$ cat src/rtl/mem_access_unit_pkg.sv
// Shared types and helpers for the MEM stage: access sizes, FSM states,
// the latched request control word and lane arithmetic.
package mem_pkg;

    typedef enum logic [1:0] {
        SZ_B = 2'd0,
        SZ_H = 2'd1,
        SZ_W = 2'd2,
        SZ_D = 2'd3
    } size_e;

    typedef enum logic {
        ST_IDLE = 1'b0,
        ST_REQ  = 1'b1
    } state_e;

    // Control captured with an accepted memory op, consumed at completion.
    typedef struct packed {
        logic  memtoreg;
        logic  regwrite;
        logic  is_unsigned;
        logic  we;
        size_e size;
    } req_ctrl_t;

    function automatic int unsigned lane_count(input int unsigned xlen);
        return xlen / 8;
    endfunction

    // Bytes touched by an access, clamped to the bus width (D on a 32-bit bus).
    function automatic int unsigned size_bytes(input size_e sz, input int unsigned lanes);
        int unsigned n;
        n = 32'd1 << sz;
        return (n > lanes) ? lanes : n;
    endfunction

endpackage

$ cat src/rtl/mem_access_unit_if.sv
// Request/acknowledge data-memory port between the MEM stage and memory.
interface mem_access_unit_if
    import mem_pkg::*;
#(
    parameter int unsigned XLEN      = 64,
    parameter int unsigned MEM_WORDS = 1024
);
    localparam int unsigned LANES = lane_count(XLEN);
    localparam int unsigned AW    = $clog2(MEM_WORDS);

    logic             dmem_req;
    logic             dmem_we;
    logic [AW-1:0]    dmem_addr;
    logic [LANES-1:0] dmem_be;
    logic [XLEN-1:0]  dmem_wdata;
    logic             dmem_ack;
    logic [XLEN-1:0]  dmem_rdata;

    modport master (
        output dmem_req, dmem_we, dmem_addr, dmem_be, dmem_wdata,
        input  dmem_ack, dmem_rdata
    );

    modport slave (
        input  dmem_req, dmem_we, dmem_addr, dmem_be, dmem_wdata,
        output dmem_ack, dmem_rdata
    );

endinterface

$ cat src/rtl/mem_access_unit_load_align.sv
// Load data alignment: picks the addressed lanes out of the read word and
// sign- or zero-extends them to XLEN.
module mem_load_align
    import mem_pkg::*;
#(
    parameter int unsigned XLEN = 64,
    localparam int unsigned LANES = lane_count(XLEN),
    localparam int unsigned OFF_W = $clog2(LANES)
) (
    input  logic [XLEN-1:0]  rdata,
    input  logic [OFF_W-1:0] offset,
    input  size_e            size,
    input  logic             is_unsigned,
    output logic [XLEN-1:0]  data_c
);

    logic [XLEN-1:0] shifted;
    logic [XLEN-1:0] mask;
    logic            sign;
    int unsigned     nb;

    always_comb begin
        shifted = rdata >> {offset, 3'b000};
        nb      = size_bytes(size, LANES);
        mask    = '0;
        sign    = 1'b0;
        for (int unsigned i = 0; i < LANES; i++) begin
            if (i < nb) mask[i*8 +: 8] = 8'hFF;
            if (i == nb - 1) sign = shifted[i*8 + 7];
        end
        if (is_unsigned) sign = 1'b0;
        data_c = (shifted & mask) | ({XLEN{sign}} & ~mask);
    end

endmodule

$ cat src/rtl/mem_access_unit.sv
// MEM pipeline stage with data-memory handshake and MEM/WB register.
// MEM_FAULT_CHECK_EN enables range/alignment faulting; otherwise addresses wrap.
module mem_access_unit
    import mem_pkg::*;
#(
    parameter int unsigned XLEN      = 64,
    parameter int unsigned MEM_WORDS = 1024,
    parameter int unsigned REG_AW    = 5
) (
    input  logic              clk,
    input  logic              rst_n,
    input  logic              valid_in,
    input  logic              flush,
    input  logic [63:0]       addr_in,
    input  logic [XLEN-1:0]   wdata_in,
    input  logic [1:0]        size_in,
    input  logic              unsigned_in,
    input  logic              memread_in,
    input  logic              memwrite_in,
    input  logic              memtoreg_in,
    input  logic              regwrite_in,
    input  logic [REG_AW-1:0] write_reg_in,
    output logic              stall_o,
    mem_access_unit_if.master dmem_if,
    output logic              wb_valid,
    output logic [XLEN-1:0]   alu_result_out,
    output logic [XLEN-1:0]   read_data_out,
    output logic [REG_AW-1:0] write_reg_out,
    output logic              memtoreg_out,
    output logic              regwrite_out,
    output logic              inv_mem_addr
);

    localparam int unsigned LANES = lane_count(XLEN);
    localparam int unsigned OFF_W = $clog2(LANES);
    localparam int unsigned AW    = $clog2(MEM_WORDS);
    localparam int unsigned BE_W2 = 2 * LANES;

    state_e            state_q, state_nxt;
    logic              drop_q, drop_nxt;
    logic              accept_c, wb_pass_c, wb_fault_c, wb_mem_c;
    logic              fault_c;

    size_e             size_c;
    logic [63:0]       word_idx;
    logic [OFF_W-1:0]  off_c;
    int unsigned       nb_c;
    logic [BE_W2-1:0]  be_wide;
    logic [LANES-1:0]  be_c;
    logic [XLEN-1:0]   wdata_c;
    logic [XLEN-1:0]   load_c;

    logic              req_q;
    logic [AW-1:0]     waddr_q;
    logic [LANES-1:0]  be_q;
    logic [XLEN-1:0]   wdata_q;
    logic [OFF_W-1:0]  off_q;
    req_ctrl_t         ctrl_q;
    logic [XLEN-1:0]   alu_q;
    logic [REG_AW-1:0] wreg_q;
    logic              unused_bits;

    assign size_c   = size_e'(size_in);
    assign word_idx = addr_in >> OFF_W;
    assign off_c    = addr_in[OFF_W-1:0];

    // Byte enables and lane-replicated store data for the incoming op
    always_comb begin
        nb_c    = size_bytes(size_c, LANES);
        be_wide = ((BE_W2'(1) << nb_c) - BE_W2'(1)) << off_c;
        be_c    = be_wide[LANES-1:0];
        wdata_c = '0;
        for (int unsigned i = 0; i < LANES; i++) begin
            wdata_c[i*8 +: 8] = wdata_in[(i & (nb_c - 1)) * 8 +: 8];
        end
    end

`ifdef MEM_FAULT_CHECK_EN
    logic misalign_c;
    logic range_c;

    always_comb begin
        misalign_c = 1'b0;
        case (size_c)
            SZ_B:    misalign_c = 1'b0;
            SZ_H:    misalign_c = addr_in[0];
            SZ_W:    misalign_c = |addr_in[1:0];
            SZ_D:    misalign_c = (XLEN == 32) || (|addr_in[2:0]);
            default: misalign_c = 1'b1;
        endcase
    end

    assign range_c = word_idx > 64'(MEM_WORDS - 1);
    assign fault_c = misalign_c | range_c;
`else
    assign fault_c = 1'b0;
`endif

    assign unused_bits = ^{word_idx, be_wide};

    // FSM state and sticky drop flag
    always_ff @(posedge clk or negedge rst_n) begin
        if (!rst_n) begin
            state_q <= ST_IDLE;
            drop_q  <= 1'b0;
        end else begin
            state_q <= state_nxt;
            drop_q  <= drop_nxt;
        end
    end

    // Next state, stall and MEM/WB load selection
    always_comb begin
        state_nxt  = state_q;
        drop_nxt   = drop_q;
        accept_c   = 1'b0;
        wb_pass_c  = 1'b0;
        wb_fault_c = 1'b0;
        wb_mem_c   = 1'b0;
        stall_o    = 1'b0;
        case (state_q)
            ST_IDLE: begin
                if (valid_in && !flush) begin
                    if (memread_in || memwrite_in) begin
                        if (fault_c) begin
                            wb_fault_c = 1'b1;
                        end else begin
                            accept_c  = 1'b1;
                            stall_o   = 1'b1;
                            state_nxt = ST_REQ;
                        end
                    end else begin
                        wb_pass_c = 1'b1;
                    end
                end
            end
            ST_REQ: begin
                if (dmem_if.dmem_ack) begin
                    state_nxt = ST_IDLE;
                    drop_nxt  = 1'b0;
                    wb_mem_c  = !(drop_q || flush);
                end else begin
                    stall_o = 1'b1;
                    if (flush) drop_nxt = 1'b1;
                end
            end
            default: state_nxt = ST_IDLE;
        endcase
    end

    // Request registers: captured on accept, held stable until ack
    always_ff @(posedge clk or negedge rst_n) begin
        if (!rst_n) begin
            req_q   <= 1'b0;
            waddr_q <= '0;
            be_q    <= '0;
            wdata_q <= '0;
            off_q   <= '0;
            ctrl_q  <= '0;
            alu_q   <= '0;
            wreg_q  <= '0;
        end else begin
            req_q <= (state_nxt == ST_REQ);
            if (accept_c) begin
                waddr_q            <= word_idx[AW-1:0];
                be_q               <= be_c;
                wdata_q            <= wdata_c;
                off_q              <= off_c;
                ctrl_q.memtoreg    <= memtoreg_in;
                ctrl_q.regwrite    <= regwrite_in;
                ctrl_q.is_unsigned <= unsigned_in;
                ctrl_q.we          <= memwrite_in;
                ctrl_q.size        <= size_c;
                alu_q              <= addr_in[XLEN-1:0];
                wreg_q             <= write_reg_in;
            end
        end
    end

    assign dmem_if.dmem_req   = req_q;
    assign dmem_if.dmem_we    = ctrl_q.we;
    assign dmem_if.dmem_addr  = waddr_q;
    assign dmem_if.dmem_be    = be_q;
    assign dmem_if.dmem_wdata = wdata_q;

    mem_load_align #(.XLEN(XLEN)) u_load_align (
        .rdata       (dmem_if.dmem_rdata),
        .offset      (off_q),
        .size        (ctrl_q.size),
        .is_unsigned (ctrl_q.is_unsigned),
        .data_c      (load_c)
    );

    // MEM/WB register; anything not selected below is a bubble
    always_ff @(posedge clk or negedge rst_n) begin
        if (!rst_n) begin
            wb_valid       <= 1'b0;
            alu_result_out <= '0;
            read_data_out  <= '0;
            write_reg_out  <= '0;
            memtoreg_out   <= 1'b0;
            regwrite_out   <= 1'b0;
            inv_mem_addr   <= 1'b0;
        end else begin
            wb_valid     <= 1'b0;
            regwrite_out <= 1'b0;
            inv_mem_addr <= 1'b0;
            if (wb_pass_c || wb_fault_c) begin
                wb_valid       <= 1'b1;
                alu_result_out <= addr_in[XLEN-1:0];
                read_data_out  <= '0;
                write_reg_out  <= write_reg_in;
                memtoreg_out   <= memtoreg_in;
                regwrite_out   <= wb_pass_c & regwrite_in;
                inv_mem_addr   <= wb_fault_c;
            end else if (wb_mem_c) begin
                wb_valid       <= 1'b1;
                alu_result_out <= alu_q;
                read_data_out  <= ctrl_q.we ? '0 : load_c;
                write_reg_out  <= wreg_q;
                memtoreg_out   <= ctrl_q.memtoreg;
                regwrite_out   <= ctrl_q.regwrite;
            end
        end
    end

endmodule
$ cat src/flat_wrapper.sv
// flat-port wrapper written by rule: the top's interface ports become plain ports
module mem_access_unit_flat import mem_pkg::*;
#(
    parameter int unsigned XLEN      = 64,
    parameter int unsigned MEM_WORDS = 1024,
    parameter int unsigned REG_AW    = 5
)
  (clk, rst_n, valid_in, flush, addr_in, wdata_in, size_in, unsigned_in, memread_in, memwrite_in, memtoreg_in, regwrite_in, write_reg_in, stall_o, wb_valid, alu_result_out, read_data_out, write_reg_out, memtoreg_out, regwrite_out, inv_mem_addr, dmem_if_dmem_req, dmem_if_dmem_we, dmem_if_dmem_addr, dmem_if_dmem_be, dmem_if_dmem_wdata, dmem_if_dmem_ack, dmem_if_dmem_rdata);
  mem_access_unit_if #(.XLEN(XLEN), .MEM_WORDS(MEM_WORDS)) dmem_if_i ();
  input  logic clk;
  input  logic rst_n;
  input  logic valid_in;
  input  logic flush;
  input  logic [63:0] addr_in;
  input  logic [XLEN-1:0] wdata_in;
  input  logic [1:0] size_in;
  input  logic unsigned_in;
  input  logic memread_in;
  input  logic memwrite_in;
  input  logic memtoreg_in;
  input  logic regwrite_in;
  input  logic [REG_AW-1:0] write_reg_in;
  output logic stall_o;
  output logic wb_valid;
  output logic [XLEN-1:0] alu_result_out;
  output logic [XLEN-1:0] read_data_out;
  output logic [REG_AW-1:0] write_reg_out;
  output logic memtoreg_out;
  output logic regwrite_out;
  output logic inv_mem_addr;
  output wire logic [$bits(dmem_if_i.dmem_req)-1:0] dmem_if_dmem_req;
  output wire logic [$bits(dmem_if_i.dmem_we)-1:0] dmem_if_dmem_we;
  output wire logic [$bits(dmem_if_i.dmem_addr)-1:0] dmem_if_dmem_addr;
  output wire logic [$bits(dmem_if_i.dmem_be)-1:0] dmem_if_dmem_be;
  output wire logic [$bits(dmem_if_i.dmem_wdata)-1:0] dmem_if_dmem_wdata;
  input wire logic [$bits(dmem_if_i.dmem_ack)-1:0] dmem_if_dmem_ack;
  input wire logic [$bits(dmem_if_i.dmem_rdata)-1:0] dmem_if_dmem_rdata;
  assign dmem_if_dmem_req = dmem_if_i.dmem_req;
  assign dmem_if_dmem_we = dmem_if_i.dmem_we;
  assign dmem_if_dmem_addr = dmem_if_i.dmem_addr;
  assign dmem_if_dmem_be = dmem_if_i.dmem_be;
  assign dmem_if_dmem_wdata = dmem_if_i.dmem_wdata;
  assign dmem_if_i.dmem_ack = dmem_if_dmem_ack;
  assign dmem_if_i.dmem_rdata = dmem_if_dmem_rdata;
  mem_access_unit #(.XLEN(XLEN), .MEM_WORDS(MEM_WORDS), .REG_AW(REG_AW)) u_core (.clk(clk), .rst_n(rst_n), .valid_in(valid_in), .flush(flush), .addr_in(addr_in), .wdata_in(wdata_in), .size_in(size_in), .unsigned_in(unsigned_in), .memread_in(memread_in), .memwrite_in(memwrite_in), .memtoreg_in(memtoreg_in), .regwrite_in(regwrite_in), .write_reg_in(write_reg_in), .stall_o(stall_o), .dmem_if(dmem_if_i), .wb_valid(wb_valid), .alu_result_out(alu_result_out), .read_data_out(read_data_out), .write_reg_out(write_reg_out), .memtoreg_out(memtoreg_out), .regwrite_out(regwrite_out), .inv_mem_addr(inv_mem_addr));
endmodule
$ cat config.mk
export PLATFORM = asap7
export DESIGN_NAME = mem_access_unit_flat
export DESIGN_NICKNAME = d
export VERILOG_FILES = /design/src/rtl/mem_access_unit_pkg.sv /design/src/rtl/mem_access_unit_if.sv /design/src/rtl/mem_access_unit_load_align.sv /design/src/rtl/mem_access_unit.sv /design/src/flat_wrapper.sv
export SDC_FILE = /design/constraint.sdc
export NUM_CORES = 1
export LEC_CHECK = 0
export BUFFER_PORTS_ARGS = -buffer_cell BUFx2_ASAP7_75t_R
export CORE_ASPECT_RATIO = 0.8
export CORE_MARGIN = 3
export CORE_UTILIZATION = 55
export CORNER = WC
export DETAILED_ROUTE_END_ITERATION = 12
export GPL_TIMING_DRIVEN = 0
export PLACE_DENSITY = 0.88
export SLEW_MARGIN = 0
export SYNTH_ARGS = -nofsm -noshare
export SYNTH_HDL_FRONTEND = slang
export SYNTH_SLANG_ARGS = --single-unit
$ cat constraint.sdc
# times in ps, capacitances in fF
create_clock -name clk -period 676 [get_ports clk]
set_input_delay 169 -clock clk [delete_from_list [all_inputs] [get_ports clk]]
set_output_delay 169 -clock clk [all_outputs]
set_load 2 [all_outputs]
* Word-level counts from Yosys, hierarchy flattened
Index checks and enable logic that the tools add are counted.
Widths: inputs -> output; s select.
** Word-level totals
- Flip-flop bits (word level) :: 298
- Input bits :: 209
- Output and inout bits :: 222
- Word-level logic and storage cells :: 110
** Operators by class
- Add/subtract/negate cells :: 3
- Order comparisons :: 10
- Equality and inequality tests :: 7
- Shift operators :: 12
- Multiplexer cells :: 44
- Bitwise logic cells :: 6
- Reductions and logical operators :: 9
** Operators with widths (count)
- $mux 64 :: 5
- $shiftx 64x7->8 :: 4
- $and 64x64->64 :: 2
- $eq 3x32->1 const A :: 4
- $lt 3x32->1 const A :: 4
- $shiftx 64x6->8 :: 2
- $eq 2x32->1 const A :: 2
- $gt 32x4->1 const B :: 2
- $lt 1x32->1 const A :: 2
- $lt 2x32->1 const A :: 2
- $mux 32 :: 2
- $mux 8 :: 8
- $not 64->64 :: 1
- $or 64x64->64 :: 1
- $shiftx 64x5->8 :: 1
- $shl 1x2->32 const A :: 2
- $shr 64x6->64 :: 1
- $eq 1x32->1 const A :: 1
- $logic_not 32->1 :: 1
- $shl 1x32->16 const A :: 1
- $sub 32x1->32 const B :: 1
- $mux 1 :: 26
- $shl 16x3->8 :: 1
- $sub 16x2->16 const B :: 1
- other kinds (10) :: 14

* Logic depth before layout (Yosys ltp)
Gate-level depths: netlist of the first run.
- Word-level depth :: 19
- Gate-level depth with buffers :: 10
- Mapped depth without buffers :: 6

* Modules after synthesis
Synthesis of the first run repeated with hierarchy kept, for this count alone.
** Second synthesis, totals
- Cells, all modules :: 1886
- Area total of the unflattened synthesis :: 246.373 µm²
** By module, submodules not included
- mem_access_unit :: times used 1, cells an instance 1463, area an instance 205.768 µm², seq. area each 108.038 µm²
- mem_load_align :: times used 1, cells an instance 423, area an instance 40.605 µm², seq. area each 0.000 µm²

* Worst setup path after synthesis of the first run
No wires, ideal clock.
- Path kind :: input to output
- Start :: input flush
- End :: output stall_o
- Arrival time :: 440.7 ps
- Required time :: 507.0 ps
- Slack :: 66.3 ps
- Stages :: 7
- Buffers on the path :: 3
- Path through :: INVx1 > AND3x1 > BUFx2 > OAI21x1 > BUFx2 > BUFx2 > OAI21x1
** Between the ends
- Cells in the longest elaborated chain, start to end :: 4
** RTL lines
- from (decl) :: line flat_wrapper.sv:13 : input logic flush;
- $logic_not 1->1 :: line mem_access_unit.sv:123 : if (valid_in && !flush) begin
- $logic_and 1x1->1 :: line mem_access_unit.sv:123
- $mux 1 :: line mem_access_unit.sv:123
- $pmux 1 s2 :: line mem_access_unit.sv:121 : case (state_q)
- to (decl) :: line flat_wrapper.sv:23 : output logic stall_o;
No other way between the ends.

* Worst setup path in the final report of the first run
- Start :: register u_core.state_q
- End :: output stall_o
** Between the ends
- Cells in the longest elaborated chain, start to end :: 2
** RTL lines
- from (decl) :: line mem_access_unit.sv:39 : state_e state_q, state_nxt;
- from (signal assigned) :: line mem_access_unit.sv:107 : state_q <= state_nxt;
- $not 1->1 :: line mem_access_unit.sv:121
- $pmux 1 s2 (*) :: line mem_access_unit.sv:121
Mark *: on every way between the ends. The rest lies on a longest branch, timed or not.

==> flow_summary.html, run 1 <==
<table>
<tr><th>Metric</th><th>Value</th></tr>
<tr><th colspan="2">Run status</th></tr>
<tr><td>Status</td><td>completed</td></tr>
<tr><th colspan="2">Synth</th></tr>
<tr><td>Number of distinct library cells after synthesis</td><td>32</td></tr>
<tr><td>Share of the synthesized area in the top cell type</td><td>47.4%</td></tr>
<tr><td>Fraction of registers with async set/reset</td><td>100%</td></tr>
<tr><td>Most area-consuming cells after synthesis</td><td>DFFASRHQNx1_ASAP7_75t_R 47%, AO21x1_ASAP7_75t_R 9.2%, INVx1_ASAP7_75t_R 6.3%</td></tr>
<tr><td>Sequential fraction of the synthesis area</td><td>between 40% and 50%</td></tr>
<tr><td>Ys flop type</td><td>DFFASRHQNx1_ASAP7_75t_R</td></tr>
<tr><td>Average instance area after synthesis</td><td>roughly 0.13 µm²</td></tr>
<tr><td>Top cell type by total area after synthesis</td><td>DFFASRHQNx1_ASAP7_75t_R</td></tr>
<tr><td>Synth Warn #</td><td>1</td></tr>
<tr><td>Synthesized flop and latch total</td><td>285</td></tr>
<tr><td>Gate count after technology mapping</td><td>1701</td></tr>
<tr><td>Area of the mapped netlist</td><td>228 µm²</td></tr>
<tr><th colspan="2">Pwr</th></tr>
<tr><td>Share of total power in sequential cells</td><td>37.9%</td></tr>
<tr><td>Pwr per Cell Area</td><td>5050 nW/µm²</td></tr>
<tr><td>Largest voltage drop on the vdd net</td><td>0.00199 V</td></tr>
<tr><td>Clk network pwr share</td><td>20.4%</td></tr>
<tr><td>Net Sw Frac</td><td>35.8%</td></tr>
<tr><td>Power dissipated by switching net loads</td><td>0.514 mW</td></tr>
<tr><td>Int Power</td><td>about 0.92 mW</td></tr>
<tr><td>Leak</td><td>2790 nW</td></tr>
<tr><td>Combinational cell fraction of total power</td><td>41.7%</td></tr>
<tr><th colspan="2">STA</th></tr>
<tr><td>Hold Vio Cnt, Final</td><td>0</td></tr>
<tr><td>Worst clock skew on the final layout</td><td>14.2 ps</td></tr>
<tr><td>Setup slack after layout</td><td>27.0 ps</td></tr>
<tr><td>Actual slew at the worst max-slew pin</td><td>about 160 ps</td></tr>
<tr><td>Share of the clock period used by the worst path after layout</td><td>96.0%</td></tr>
<tr><td>Hold Slack</td><td>47.3 ps</td></tr>
<tr><td>Minimum clock period after layout</td><td>649 ps</td></tr>
<tr><td>Final number of setup-violating endpoints</td><td>0</td></tr>
<tr><td>Final sum of negative setup slack</td><td>0 ps</td></tr>
<tr><td>Worst relative slew slack</td><td>48.7%</td></tr>
<tr><td>Unrepaired setup endpoints after global routing</td><td>no</td></tr>
<tr><td>Top achievable clock speed</td><td>about 1.5 GHz</td></tr>
<tr><td>Max-slew violation count</td><td>0</td></tr>
<tr><th colspan="2">Setup path</th></tr>
<tr><td>Arrival time reported for the critical path endpoint</td><td>480 ps</td></tr>
<tr><td>Nature of the critical path startpoint</td><td>flip-flop</td></tr>
<tr><td>Worst R2R Start</td><td>u_core.state_q</td></tr>
<tr><td>WP data required</td><td>about 510 ps</td></tr>
<tr><td>Reg-to-Reg End</td><td>u_core.alu_result_out[8]</td></tr>
<tr><td>Type of the worst setup path</td><td>flip-flop to output pin</td></tr>
<tr><td>FF-to-FF setup slack</td><td>106 ps</td></tr>
<tr><td>Worst setup path startpoint</td><td>u_core.state_q</td></tr>
<tr><td>Largest fanout on the critical path</td><td>19</td></tr>
<tr><td>Crit. End Element</td><td>output pin</td></tr>
<tr><td>Depth of the most critical reg-to-reg path</td><td>8</td></tr>
<tr><th colspan="2">Detailed routing</th></tr>
<tr><td>Pre-Repair DR Iteration Count</td><td>4</td></tr>
<tr><td>Via count of the routed design</td><td>19801</td></tr>
<tr><td>Iter 0 DRT Violations</td><td>between 600 and 700</td></tr>
<tr><td>Avg Vias per Cell</td><td>7.68</td></tr>
<tr><td>Total Wirelength</td><td>7.62 mm</td></tr>
<tr><td>Post-DRT Antenna Nets</td><td>0</td></tr>
<tr><td>Number of remaining DRC errors</td><td>0</td></tr>
<tr><td>WL/cell</td><td>2.96 µm</td></tr>
<tr><th colspan="2">Place</th></tr>
<tr><td>Buffers on Ports</td><td>428</td></tr>
<tr><td>Placer congestion estimate</td><td>0.659</td></tr>
<tr><td>Dpl cell area</td><td>277 µm²</td></tr>
<tr><td>DP Wirelength</td><td>6.20 mm</td></tr>
<tr><td>Place WS</td><td>-57.4 ps</td></tr>
<tr><th colspan="2">Flow run</th></tr>
<tr><td>Number of maximum-capacitance constraint violations</td><td>0</td></tr>
<tr><th colspan="2">Layout</th></tr>
<tr><td>Antenna Cells</td><td>0</td></tr>
<tr><td>Count of nets after finishing</td><td>2646</td></tr>
<tr><td>Cell area after layout</td><td>284 µm²</td></tr>
<tr><td>Most frequent standard cell in the layout excluding fill and tap cells</td><td>BUFx2_ASAP7_75t_R</td></tr>
<tr><td>Share of post-route cells with drive strength above 1</td><td>roughly 35%</td></tr>
<tr><td>Relative area change from synthesis to final layout</td><td>24.6%</td></tr>
<tr><td>Most frequent cells in the layout</td><td>572 x BUFx2_ASAP7_75t_R, 329 x INVx1_ASAP7_75t_R, 285 x DFFASRHQNx1_ASAP7_75t_R, 285 x TIEHIx1_ASAP7_75t_R, 240 x AO21x1_ASAP7_75t_R</td></tr>
<tr><td>Core utilization of the finished layout</td><td>70.2%</td></tr>
<tr><th colspan="2">Clock network</th></tr>
<tr><td>Maximum level of the CTS H-tree</td><td>1</td></tr>
<tr><td>Clock input transition at the sequential cells of the worst setup and hold paths</td><td>26 ps</td></tr>
<tr><td>Maximum clock path buffer count</td><td>3</td></tr>
<tr><td>Num CTS Buffers</td><td>17</td></tr>
<tr><td>Clock insertion delay at the later pin of the skew report</td><td>127 ps</td></tr>
<tr><td>TritonCTS clock tree</td><td>done</td></tr>
<tr><td>Number of clock sinks</td><td>about 290</td></tr>
<tr><td>Count of hold buffers inserted by post-cts repair</td><td>0</td></tr>
<tr><td>Cell chosen for the clock root</td><td>BUFx8_ASAP7_75t_R</td></tr>
<tr><th colspan="2">GRT</th></tr>
<tr><td>Total routing resource utilization after global routing</td><td>between 10% and 20%</td></tr>
<tr><td>Wire length of the first global-routing pass</td><td>10.9 mm</td></tr>
<tr><td>Largest net degree at the start of global routing</td><td>72</td></tr>
<tr><td>Global-route congestion overflow total</td><td>0</td></tr>
<tr><td>Vias in the first global route</td><td>about 18000</td></tr>
<tr><th colspan="2">Floorplanning</th></tr>
<tr><td>Number of top-level pins</td><td>around 430</td></tr>
<tr><td>Height of the die</td><td>24.2 µm</td></tr>
<tr><td>Core Box Area</td><td>slightly above 400 µm²</td></tr>
<tr><td>Die Outline Area</td><td>696 µm²</td></tr>
<tr><td>Number of rows created at floorplan</td><td>66</td></tr>
<tr><td>Initial cell density of the core</td><td>between 50 and 60%</td></tr>
<tr><td>Die W</td><td>around 29 µm</td></tr>
<tr><th colspan="2">Hold path</th></tr>
<tr><td>Hold Crit Class</td><td>input pin to async pin</td></tr>
</table>
[worst max-delay path, cell delays in order (launching register included)]
cell	delay, ps
DFFASRHQNx1_ASAP7_75t_R	91
AND3x1_ASAP7_75t_R	44
BUFx2_ASAP7_75t_R	54
OAI21x1_ASAP7_75t_R	33
BUFx3_ASAP7_75t_R	59
OAI21x1_ASAP7_75t_R	25
BUFx2_ASAP7_75t_R	39
[final cells by class]
type                            instances  area [µm²]
Tap cell                              132        3.85
Timing Repair Buffer                  434        33.2
Buffer                                148        11.0
Clock buffer                           24        6.31
Fill cell                            2015         121
Multi-Input combinational cell        934        94.3
Clock inverter                          4       0.467
Sequential cell                       285         108
Inverter                              331        14.5
Tie cell                              286        12.5
[sequential cells by signal, indices dropped and copies added (netlist names), 5 cells and up]
signal                     cells
u_core.dmem_if.dmem_wdata     64
u_core.write_reg_out           5
u_core.alu_q                  55
u_core.alu_result_out         64
u_core.dmem_if.dmem_addr       9
u_core.read_data_out          64
u_core.dmem_if.dmem_be         8
u_core.ctrl_q                  5
u_core.wreg_q                  5
[through the flow]
step | power [mW] | std cells
CTS | 1.43 | 2578
floorplan | 0.934 | 1985
finish | 1.44 | 2578
global route | 1.48 | 2578
global placement | 1.13 | 2545
detailed placement | 1.14 | 2549
[synth_stat cells (all sizes together), types with 14 or more instances]
library cell and instances:
INV 331, DFFASRHQN 285, AO21 240, BUF 149, NOR2 143, AO221 90
AND2 75, OA21 70, OA211 66, NAND2 61, OR2 37, AO32 33
OAI21 25, AND3 23, AO22 16, AOI21 14
[routing by layer]
layer | global-route usage, % | wire length, µm | up-vias
M7 | 0 | 0 | -
M5 | 6.26 | 688 | 10
M1 | - | - | 6798
M2 | 24.7 | 2060 | 10293
M6 | 0 | 7 | 0
M4 | 8.91 | 1680 | 410
M3 | 22.6 | 3190 | 2290
[kinds of logic after synthesis]
kind of cell | synth area share (%)
AOI/OAI and AO/OA | 27.5
and+or+nand+nor | 13.9
buffers and inverters | 11.2
DFF | 47.4
other | 0.0384
[worst max path at each step]
| stage | endpoint | cells after the start |
|---|---|---|
| 4_1_cts | stall_o | 6 |
| 6_report | stall_o | 6 |
| 5_1_grt | stall_o | 6 |
| 2_1_floorplan | stall_o | 7 |
| 3_3_place_gp | u_core.dmem_if.dmem_wdata[45] | 1 |
| 3_5_place_dp | stall_o | 9 |
[power groups by stage]
stage               clock, mW  combinational (mW)  sequential (mW)
floorplan                   0               0.396            0.538
global placement            0               0.584            0.549
detailed placement          0               0.594            0.549
CTS                     0.294               0.597            0.543
global route            0.305               0.627            0.548
finish                  0.293               0.599            0.544
[timing repair]
action                     4_1_cts  5_1_grt
setup buffers                    2        0
setup endpoints to repair        1        1
cloned                           0        0
resized for setup                0        1
Note: power is estimated with default switching activity, not from simulation.
==> run 2, diff against run 1 <==
==> constraint.sdc (replaced) <==
# times in ps, capacitances in fF
create_clock -name clk -period 676 [get_ports clk]
set_input_delay 135.2 -clock clk [delete_from_list [all_inputs] [get_ports clk]]
set_output_delay 135.2 -clock clk [all_outputs]
set_load 2 [all_outputs]
==> flow_summary.html, run 2 (same netlist as run 1, synthesis figures left out) <==
<table>
<tr><th>Metric</th><th>Value</th></tr>
<tr><th colspan="2">Detailed routing</th></tr>
<tr><td>Avg Vias per Cell</td><td>7.70</td></tr>
<tr><td>WL/cell</td><td>between 2 and 3 µm</td></tr>
<tr><td>Number of remaining DRC errors</td><td>0</td></tr>
<tr><td>Pre-Repair DR Iteration Count</td><td>7</td></tr>
<tr><td>Post-DRT Antenna Nets</td><td>0</td></tr>
<tr><td>Total Wirelength</td><td>7.62 mm</td></tr>
<tr><td>Iter 0 DRT Violations</td><td>730</td></tr>
<tr><td>Via count of the routed design</td><td>19848</td></tr>
<tr><th colspan="2">Pwr</th></tr>
<tr><td>Largest voltage drop on the vdd net</td><td>0.00199 V</td></tr>
<tr><td>Total power</td><td>1.44 mW</td></tr>
<tr><td>Pwr per Cell Area</td><td>5050 nW/µm²</td></tr>
<tr><td>Leak</td><td>roughly 2800 nW</td></tr>
<tr><th colspan="2">Floorplanning</th></tr>
<tr><td>Core Box Area</td><td>between 400 and 500 µm²</td></tr>
<tr><td>Number of rows created at floorplan</td><td>66</td></tr>
<tr><td>Number of top-level pins</td><td>431</td></tr>
<tr><td>Die Outline Area</td><td>around 700 µm²</td></tr>
<tr><td>Die W</td><td>approximately 29 µm</td></tr>
<tr><td>Height of the die</td><td>24.2 µm</td></tr>
<tr><td>Initial cell density of the core</td><td>56.3%</td></tr>
<tr><th colspan="2">Setup path</th></tr>
<tr><td>WP data required</td><td>541 ps</td></tr>
<tr><td>Largest fanout on the critical path</td><td>19</td></tr>
<tr><td>Depth of the most critical reg-to-reg path</td><td>8</td></tr>
<tr><td>Buffers and inverters on the worst path</td><td>3</td></tr>
<tr><td>Arrival time reported for the critical path endpoint</td><td>approximately 500 ps</td></tr>
<tr><td>Worst R2R Start</td><td>u_core.state_q</td></tr>
<tr><td>Largest stage delay, worst path</td><td>97 ps</td></tr>
<tr><td>Most common cell on crit path</td><td>BUFx2_ASAP7_75t_R</td></tr>
<tr><td>Slowest stage cell on the critical path</td><td>DFFASRHQNx1_ASAP7_75t_R</td></tr>
<tr><td>Sequence of cells on the critical path</td><td>AND3x1, BUFx2, OAI21x1, BUFx2, OAI21x1, BUFx2</td></tr>
<tr><td>Family of cells with the greatest summed delay on the critical path</td><td>buffers and inverters</td></tr>
<tr><td>Nature of the critical path startpoint</td><td>flip-flop</td></tr>
<tr><td>Type of the worst setup path</td><td>flip-flop to output pin</td></tr>
<tr><td>Crit. End Element</td><td>output pin</td></tr>
<tr><td>Reg-to-Reg End</td><td>u_core.alu_result_out[8]</td></tr>
<tr><td>FF-to-FF setup slack</td><td>106 ps</td></tr>
<tr><th colspan="2">Clock network</th></tr>
<tr><td>Num CTS Buffers</td><td>17</td></tr>
<tr><td>Post-CTS resize count</td><td>0</td></tr>
<tr><td>Cell chosen for the clock root</td><td>BUFx8_ASAP7_75t_R</td></tr>
<tr><td>Clock insertion delay at the later pin of the skew report</td><td>between 100 and 150 ps</td></tr>
<tr><td>TritonCTS clock tree</td><td>done</td></tr>
<tr><td>Maximum level of the CTS H-tree</td><td>1</td></tr>
<tr><td>Maximum clock path buffer count</td><td>3</td></tr>
<tr><td>Number of clock sinks</td><td>285</td></tr>
<tr><td>Clock input transition at the sequential cells of the worst setup and hold paths</td><td>26 ps</td></tr>
<tr><td>Number of post-CTS setup repair buffers</td><td>2</td></tr>
<tr><td>Count of hold buffers inserted by post-cts repair</td><td>0</td></tr>
<tr><th colspan="2">Layout</th></tr>
<tr><td>Core utilization of the finished layout</td><td>approximately 70%</td></tr>
<tr><td>Cell area after layout</td><td>between 200 and 300 µm²</td></tr>
<tr><td>Share of post-route cells with drive strength above 1</td><td>35.4%</td></tr>
<tr><td>Antenna Cells</td><td>0</td></tr>
<tr><td>Post-route insts no fill</td><td>2578</td></tr>
<tr><td>Most frequent standard cell in the layout excluding fill and tap cells</td><td>BUFx2_ASAP7_75t_R</td></tr>
<tr><td>Relative area change from synthesis to final layout</td><td>24.6%</td></tr>
<tr><td>Count of nets after finishing</td><td>2646</td></tr>
<tr><td>Most frequent cells in the layout</td><td>573 x BUFx2_ASAP7_75t_R, 329 x INVx1_ASAP7_75t_R, 285 x DFFASRHQNx1_ASAP7_75t_R, 285 x TIEHIx1_ASAP7_75t_R, 240 x AO21x1_ASAP7_75t_R</td></tr>
<tr><th colspan="2">GRT</th></tr>
<tr><td>Vias in the first global route</td><td>17716</td></tr>
<tr><td>Global-route congestion overflow total</td><td>0</td></tr>
<tr><td>Wire length of the first global-routing pass</td><td>10.9 mm</td></tr>
<tr><td>Largest net degree at the start of global routing</td><td>approximately 70</td></tr>
<tr><td>Total routing resource utilization after global routing</td><td>between 10% and 20%</td></tr>
<tr><th colspan="2">Place</th></tr>
<tr><td>Dpl cell area</td><td>277 µm²</td></tr>
<tr><td>Cell count after placement</td><td>2549</td></tr>
<tr><td>Placer congestion estimate</td><td>0.659</td></tr>
<tr><td>Buffers on Ports</td><td>428</td></tr>
<tr><td>DP Wirelength</td><td>6.20 mm</td></tr>
<tr><th colspan="2">STA</th></tr>
<tr><td>Worst relative slew slack</td><td>50.1%</td></tr>
<tr><td>Final sum of negative setup slack</td><td>0 ps</td></tr>
<tr><td>Max-slew violation count</td><td>0</td></tr>
<tr><td>Minimum clock period after layout</td><td>639 ps</td></tr>
<tr><td>Final number of setup-violating endpoints</td><td>0</td></tr>
<tr><td>Worst clock skew on the final layout</td><td>14.5 ps</td></tr>
<tr><td>Share of the clock period used by the worst path after layout</td><td>94.5%</td></tr>
<tr><td>Unrepaired setup endpoints after global routing</td><td>no</td></tr>
<tr><td>Top achievable clock speed</td><td>1.56 GHz</td></tr>
<tr><td>Hold Vio Cnt, Final</td><td>0</td></tr>
<tr><td>Actual slew at the worst max-slew pin</td><td>160 ps</td></tr>
<tr><th colspan="2">Run status</th></tr>
<tr><td>Status</td><td>completed</td></tr>
<tr><th colspan="2">Hold path</th></tr>
<tr><td>Hold Crit Class</td><td>input pin to async pin</td></tr>
<tr><th colspan="2">Flow run</th></tr>
<tr><td>Number of maximum-capacitance constraint violations</td><td>0</td></tr>
</table>
run 2: through the flow:
stage,worst slack [ps],hold WS [ps]
CTS,8.61,12.8
finish,37.0,13.7
global route,18.4,9.27
floorplan,134,79.1
detailed placement,10.2,81.8
global placement,-376,82.1
run 2: worst max path at each step:
stage / start / to / slack (ps) / cells past startpoint
3_5_place_dp: flush / stall_o / 10 / 9
4_1_cts: u_core.state_q / stall_o / 9 / 7
3_3_place_gp: rst_n / u_core.dmem_if.dmem_wdata[45] / -376 / 1
2_1_floorplan: flush / stall_o / 134 / 7
5_1_grt: u_core.state_q / stall_o / 18 / 6
6_report: u_core.state_q / stall_o / 37 / 6
run 2: layout make-up:
| type | instances | area, µm² |
|---|---|---|
| clock buffers | 24 | 6.31 |
| multi-input cells | 934 | 94.3 |
| tie cells | 286 | 12.5 |
| repair buffers | 434 | 33.2 |
| flip-flops and latches | 285 | 108 |
| well taps | 132 | 3.85 |
| fillers | 2015 | 121 |
| inverters | 331 | 14.5 |
| clock inverters | 4 | 0.467 |
| plain buffers | 148 | 11.0 |
run 2: layer usage:
| layer | routed length (µm) | vias up | track usage [%] |
|---|---|---|---|
| M1 | - | 6798 | - |
| M2 | 2080 | 10390 | 24.7 |
| M3 | 3200 | 2238 | 22.6 |
| M4 | 1650 | 412 | 8.91 |
| M5 | 687 | 10 | 6.26 |
| M6 | 9 | 0 | 0 |
| M7 | 0 | - | 0 |
run 2: where the power goes:
group          internal, mW  leakage (nW)  total [mW]  switching (mW)
registers             0.486           668       0.544          0.0572
clock network         0.156           144       0.293           0.136
logic                 0.277          1980       0.599           0.321
==> run 3, diff against run 2 <==
--- a/config.mk
+++ b/config.mk
@@ -8,11 +8,13 @@
 export BUFFER_PORTS_ARGS = -buffer_cell BUFx2_ASAP7_75t_R
 export CORE_ASPECT_RATIO = 0.8
 export CORE_MARGIN = 3
-export CORE_UTILIZATION = 55
+export CORE_UTILIZATION = 40
 export CORNER = WC
+export CTS_BUF_LIST = BUFx16f_ASAP7_75t_R
 export DETAILED_ROUTE_END_ITERATION = 12
 export GPL_TIMING_DRIVEN = 0
-export PLACE_DENSITY = 0.88
+export MAX_ROUTING_LAYER = M5
+export PLACE_DENSITY = 0.7
 export SLEW_MARGIN = 0
 export SYNTH_ARGS = -nofsm -noshare
 export SYNTH_HDL_FRONTEND = slang
==> flow_summary.html, run 3 (same netlist as run 1, synthesis figures left out) <==
<table>
<tr><th>Metric</th><th>Value</th></tr>
<tr><th colspan="2">Run status</th></tr>
<tr><td>Status</td><td>completed</td></tr>
<tr><th colspan="2">Setup path</th></tr>
<tr><td>Nature of the critical path startpoint</td><td>flip-flop</td></tr>
<tr><td>Largest stage delay, worst path</td><td>88 ps</td></tr>
<tr><td>WP data required</td><td>541 ps</td></tr>
<tr><td>Sequence of cells on the critical path</td><td>AND3x1, BUFx2, OAI21x1, BUFx2, BUFx2, OAI21x1, BUFx2</td></tr>
<tr><td>Most common cell on crit path</td><td>BUFx2_ASAP7_75t_R</td></tr>
<tr><td>Crit. End Element</td><td>output pin</td></tr>
<tr><td>Type of the worst setup path</td><td>flip-flop to output pin</td></tr>
<tr><td>Arrival time reported for the critical path endpoint</td><td>499 ps</td></tr>
<tr><td>Largest fanout on the critical path</td><td>10</td></tr>
<tr><td>Slowest stage cell on the critical path</td><td>DFFASRHQNx1_ASAP7_75t_R</td></tr>
<tr><th colspan="2">GRT</th></tr>
<tr><td>Largest net degree at the start of global routing</td><td>between 60 and 70</td></tr>
<tr><td>Total routing resource utilization after global routing</td><td>13.4%</td></tr>
<tr><td>Vias in the first global route</td><td>~17000</td></tr>
<tr><td>Global-route congestion overflow total</td><td>0</td></tr>
<tr><td>Wire length of the first global-routing pass</td><td>11.3 mm</td></tr>
<tr><th colspan="2">Floorplanning</th></tr>
<tr><td>Number of rows created at floorplan</td><td>78</td></tr>
<tr><td>Die Outline Area</td><td>894 µm²</td></tr>
<tr><td>Core Box Area</td><td>561 µm²</td></tr>
<tr><td>Die W</td><td>32.7 µm</td></tr>
<tr><td>Height of the die</td><td>27.4 µm</td></tr>
<tr><td>Initial cell density of the core</td><td>approximately two fifths</td></tr>
<tr><td>Number of top-level pins</td><td>431</td></tr>
<tr><th colspan="2">Detailed routing</th></tr>
<tr><td>Via count of the routed design</td><td>19649</td></tr>
<tr><td>M4 wire length</td><td>1.29 mm</td></tr>
<tr><td>Iter 0 DRT Violations</td><td>589</td></tr>
<tr><td>Pre-Repair DR Iteration Count</td><td>6</td></tr>
<tr><td>Highest signal layer in the routed design</td><td>M5</td></tr>
<tr><td>Wire length on M2</td><td>between 2 and 3 mm</td></tr>
<tr><td>M3 wire length</td><td>between 3 and 4 mm</td></tr>
<tr><td>Avg Vias per Cell</td><td>7.42</td></tr>
<tr><td>Post-DRT Antenna Nets</td><td>0</td></tr>
<tr><td>WL/cell</td><td>3.06 µm</td></tr>
<tr><td>Number of remaining DRC errors</td><td>0</td></tr>
<tr><td>Total Wirelength</td><td>8.10 mm</td></tr>
<tr><th colspan="2">Layout</th></tr>
<tr><td>Share of post-route cells with drive strength above 1</td><td>35.4%</td></tr>
<tr><td>Filler cell count</td><td>2988</td></tr>
<tr><td>Relative area change from synthesis to final layout</td><td>25.7%</td></tr>
<tr><td>Cell area after layout</td><td>approximately 290 µm²</td></tr>
<tr><td>Antenna Cells</td><td>0</td></tr>
<tr><td>Count of nets after finishing</td><td>2648</td></tr>
<tr><td>Most frequent cells in the layout</td><td>573 x BUFx2_ASAP7_75t_R, 332 x INVx1_ASAP7_75t_R, 285 x DFFASRHQNx1_ASAP7_75t_R, 285 x TIEHIx1_ASAP7_75t_R, 240 x AO21x1_ASAP7_75t_R</td></tr>
<tr><td>Core utilization of the finished layout</td><td>51.1%</td></tr>
<tr><td>Most frequent standard cell in the layout excluding fill and tap cells</td><td>BUFx2_ASAP7_75t_R</td></tr>
<tr><th colspan="2">Clock network</th></tr>
<tr><td>Clock input transition at the sequential cells of the worst setup and hold paths</td><td>between 20 and 25 ps</td></tr>
<tr><td>Cell chosen for the clock root</td><td>BUFx16f_ASAP7_75t_R</td></tr>
<tr><td>Number of clock sinks</td><td>around 290</td></tr>
<tr><td>Post-CTS resize count</td><td>0</td></tr>
<tr><td>Maximum clock path buffer count</td><td>3</td></tr>
<tr><td>Clock insertion delay at the later pin of the skew report</td><td>102 ps</td></tr>
<tr><td>Count of hold buffers inserted by post-cts repair</td><td>0</td></tr>
<tr><td>Maximum level of the CTS H-tree</td><td>1</td></tr>
<tr><td>TritonCTS clock tree</td><td>done</td></tr>
<tr><td>Num CTS Buffers</td><td>18</td></tr>
<tr><th colspan="2">Place</th></tr>
<tr><td>Buffers on Ports</td><td>roughly 430</td></tr>
<tr><td>Placer congestion estimate</td><td>0.692</td></tr>
<tr><td>DP Wirelength</td><td>6.59 mm</td></tr>
<tr><td>Place WS</td><td>~3.5 ps</td></tr>
<tr><td>Dpl cell area</td><td>279 µm²</td></tr>
<tr><th colspan="2">Flow run</th></tr>
<tr><td>Number of maximum-capacitance constraint violations</td><td>0</td></tr>
<tr><th colspan="2">STA</th></tr>
<tr><td>Unrepaired setup endpoints after global routing</td><td>no</td></tr>
<tr><td>Setup slack after layout</td><td>approximately 42 ps</td></tr>
<tr><td>Hold Vio Cnt, Final</td><td>0</td></tr>
<tr><td>Worst clock skew on the final layout</td><td>between 9 and 10 ps</td></tr>
<tr><td>Worst relative slew slack</td><td>48.4%</td></tr>
<tr><td>Final number of setup-violating endpoints</td><td>0</td></tr>
<tr><td>Max-slew violation count</td><td>0</td></tr>
<tr><td>Top achievable clock speed</td><td>about 1.6 GHz</td></tr>
<tr><td>Minimum clock period after layout</td><td>634 ps</td></tr>
<tr><td>Actual slew at the worst max-slew pin</td><td>165 ps</td></tr>
<tr><td>Share of the clock period used by the worst path after layout</td><td>93.8%</td></tr>
<tr><td>Hold Slack</td><td>38.9 ps</td></tr>
<tr><td>Final sum of negative setup slack</td><td>0 ps</td></tr>
<tr><th colspan="2">Pwr</th></tr>
<tr><td>Clk network pwr share</td><td>between 20% and 30%</td></tr>
<tr><td>Net Sw Frac</td><td>36.1%</td></tr>
<tr><td>Leak</td><td>2790 nW</td></tr>
<tr><td>Int Power</td><td>0.920 mW</td></tr>
<tr><td>Combinational cell fraction of total power</td><td>41.5%</td></tr>
<tr><td>Pwr per Cell Area</td><td>5040 nW/µm²</td></tr>
<tr><td>Largest voltage drop on the vdd net</td><td>0.00309 V</td></tr>
<tr><td>Power dissipated by switching net loads</td><td>about 0.52 mW</td></tr>
<tr><td>Share of total power in sequential cells</td><td>a little under two fifths</td></tr>
<tr><th colspan="2">Hold path</th></tr>
<tr><td>Hold Crit Class</td><td>input pin to async pin</td></tr>
</table>
run 3: cell count changes in the layout (fill, tap and decap cells not counted):
cell / previous run / this run
INVx3_ASAP7_75t_R: 2 / 4
INVx8_ASAP7_75t_R: 2 / 0
BUFx10_ASAP7_75t_R: 6 / 0
INVx2_ASAP7_75t_R: 1 / 5
BUFx16f_ASAP7_75t_R: 14 / 19
INVx1_ASAP7_75t_R: 329 / 332
CKINVDCx6p67_ASAP7_75t_R: 0 / 1
BUFx8_ASAP7_75t_R: 4 / 1
INVx4_ASAP7_75t_R: 0 / 1
run 3: stage by stage:
step	power (mW)	std cells
floorplan	0.934	1985
global placement	1.14	2609
detailed placement	1.15	2613
CTS	1.45	2647
global route	1.49	2647
finish	1.44	2647
run 3: final cells by class:
class | instances | area (µm²) | area share, %
Buffer | 149 | 11.1 | 3.86
Timing Repair Buffer | 434 | 33.2 | 11.6
Multi-Input combinational cell | 934 | 94.3 | 32.9
Inverter | 331 | 14.5 | 5.07
Clock inverter | 13 | 1.12 | 0.392
Tap cell | 196 | 5.72 | 1.99
Tie cell | 286 | 12.5 | 4.37
Sequential cell | 285 | 108 | 37.7
Clock buffer | 19 | 6.09 | 2.13
run 3: timing repair:
action | CTS | global route
setup buffers | 2 | 0
hold endpoints to repair | 0 | 0
endpoints found under the setup margin | 1 | 0
run 3: final timing paths:
check / start / end / slack (ps) / depth (start not counted)
setup / recovery: u_core.state_q / stall_o / 42 / 7
hold / removal: rst_n / u_core.read_data_out[12] / 39 / 1
setup reg to reg: u_core.state_q / u_core.alu_result_out[33] / 104 / 8
hold reg to reg: u_core.dmem_if.dmem_be[1] / u_core.dmem_if.dmem_be[1] / 82 / 1
max in group asynchronous: rst_n / u_core.dmem_if.dmem_wdata[49] / 401 / 3
min in group clk: dmem_if_dmem_ack / u_core.drop_q / 55 / 2
run 3: power by group through the flow:
stage | Combinational [mW] | Sequential, mW | Clock (mW)
2_1_floorplan | 0.396 | 0.538 | 0
3_3_place_gp | 0.591 | 0.550 | 0
3_5_place_dp | 0.599 | 0.548 | 0
4_1_cts | 0.601 | 0.542 | 0.304
5_1_grt | 0.629 | 0.548 | 0.316
6_report | 0.599 | 0.542 | 0.302
run 3: critical path, delay by kind of cell (launching register included):
| kind | cells | cell delay (ps) |
|---|---|---|
| AOI/OAI and AO/OA | 2 | 55 |
| DFF | 1 | 88 |
| and+or+nand+nor | 1 | 40 |
| buffers and inverters | 4 | 208 |
run 3: per-layer routing:
layer	up-vias	GRT usage [%]
M5	0	3.67
M3	1705	18.8
M2	10778	22.5
M7	-	-
M1	6805	-
M6	0	-
M4	361	5.91
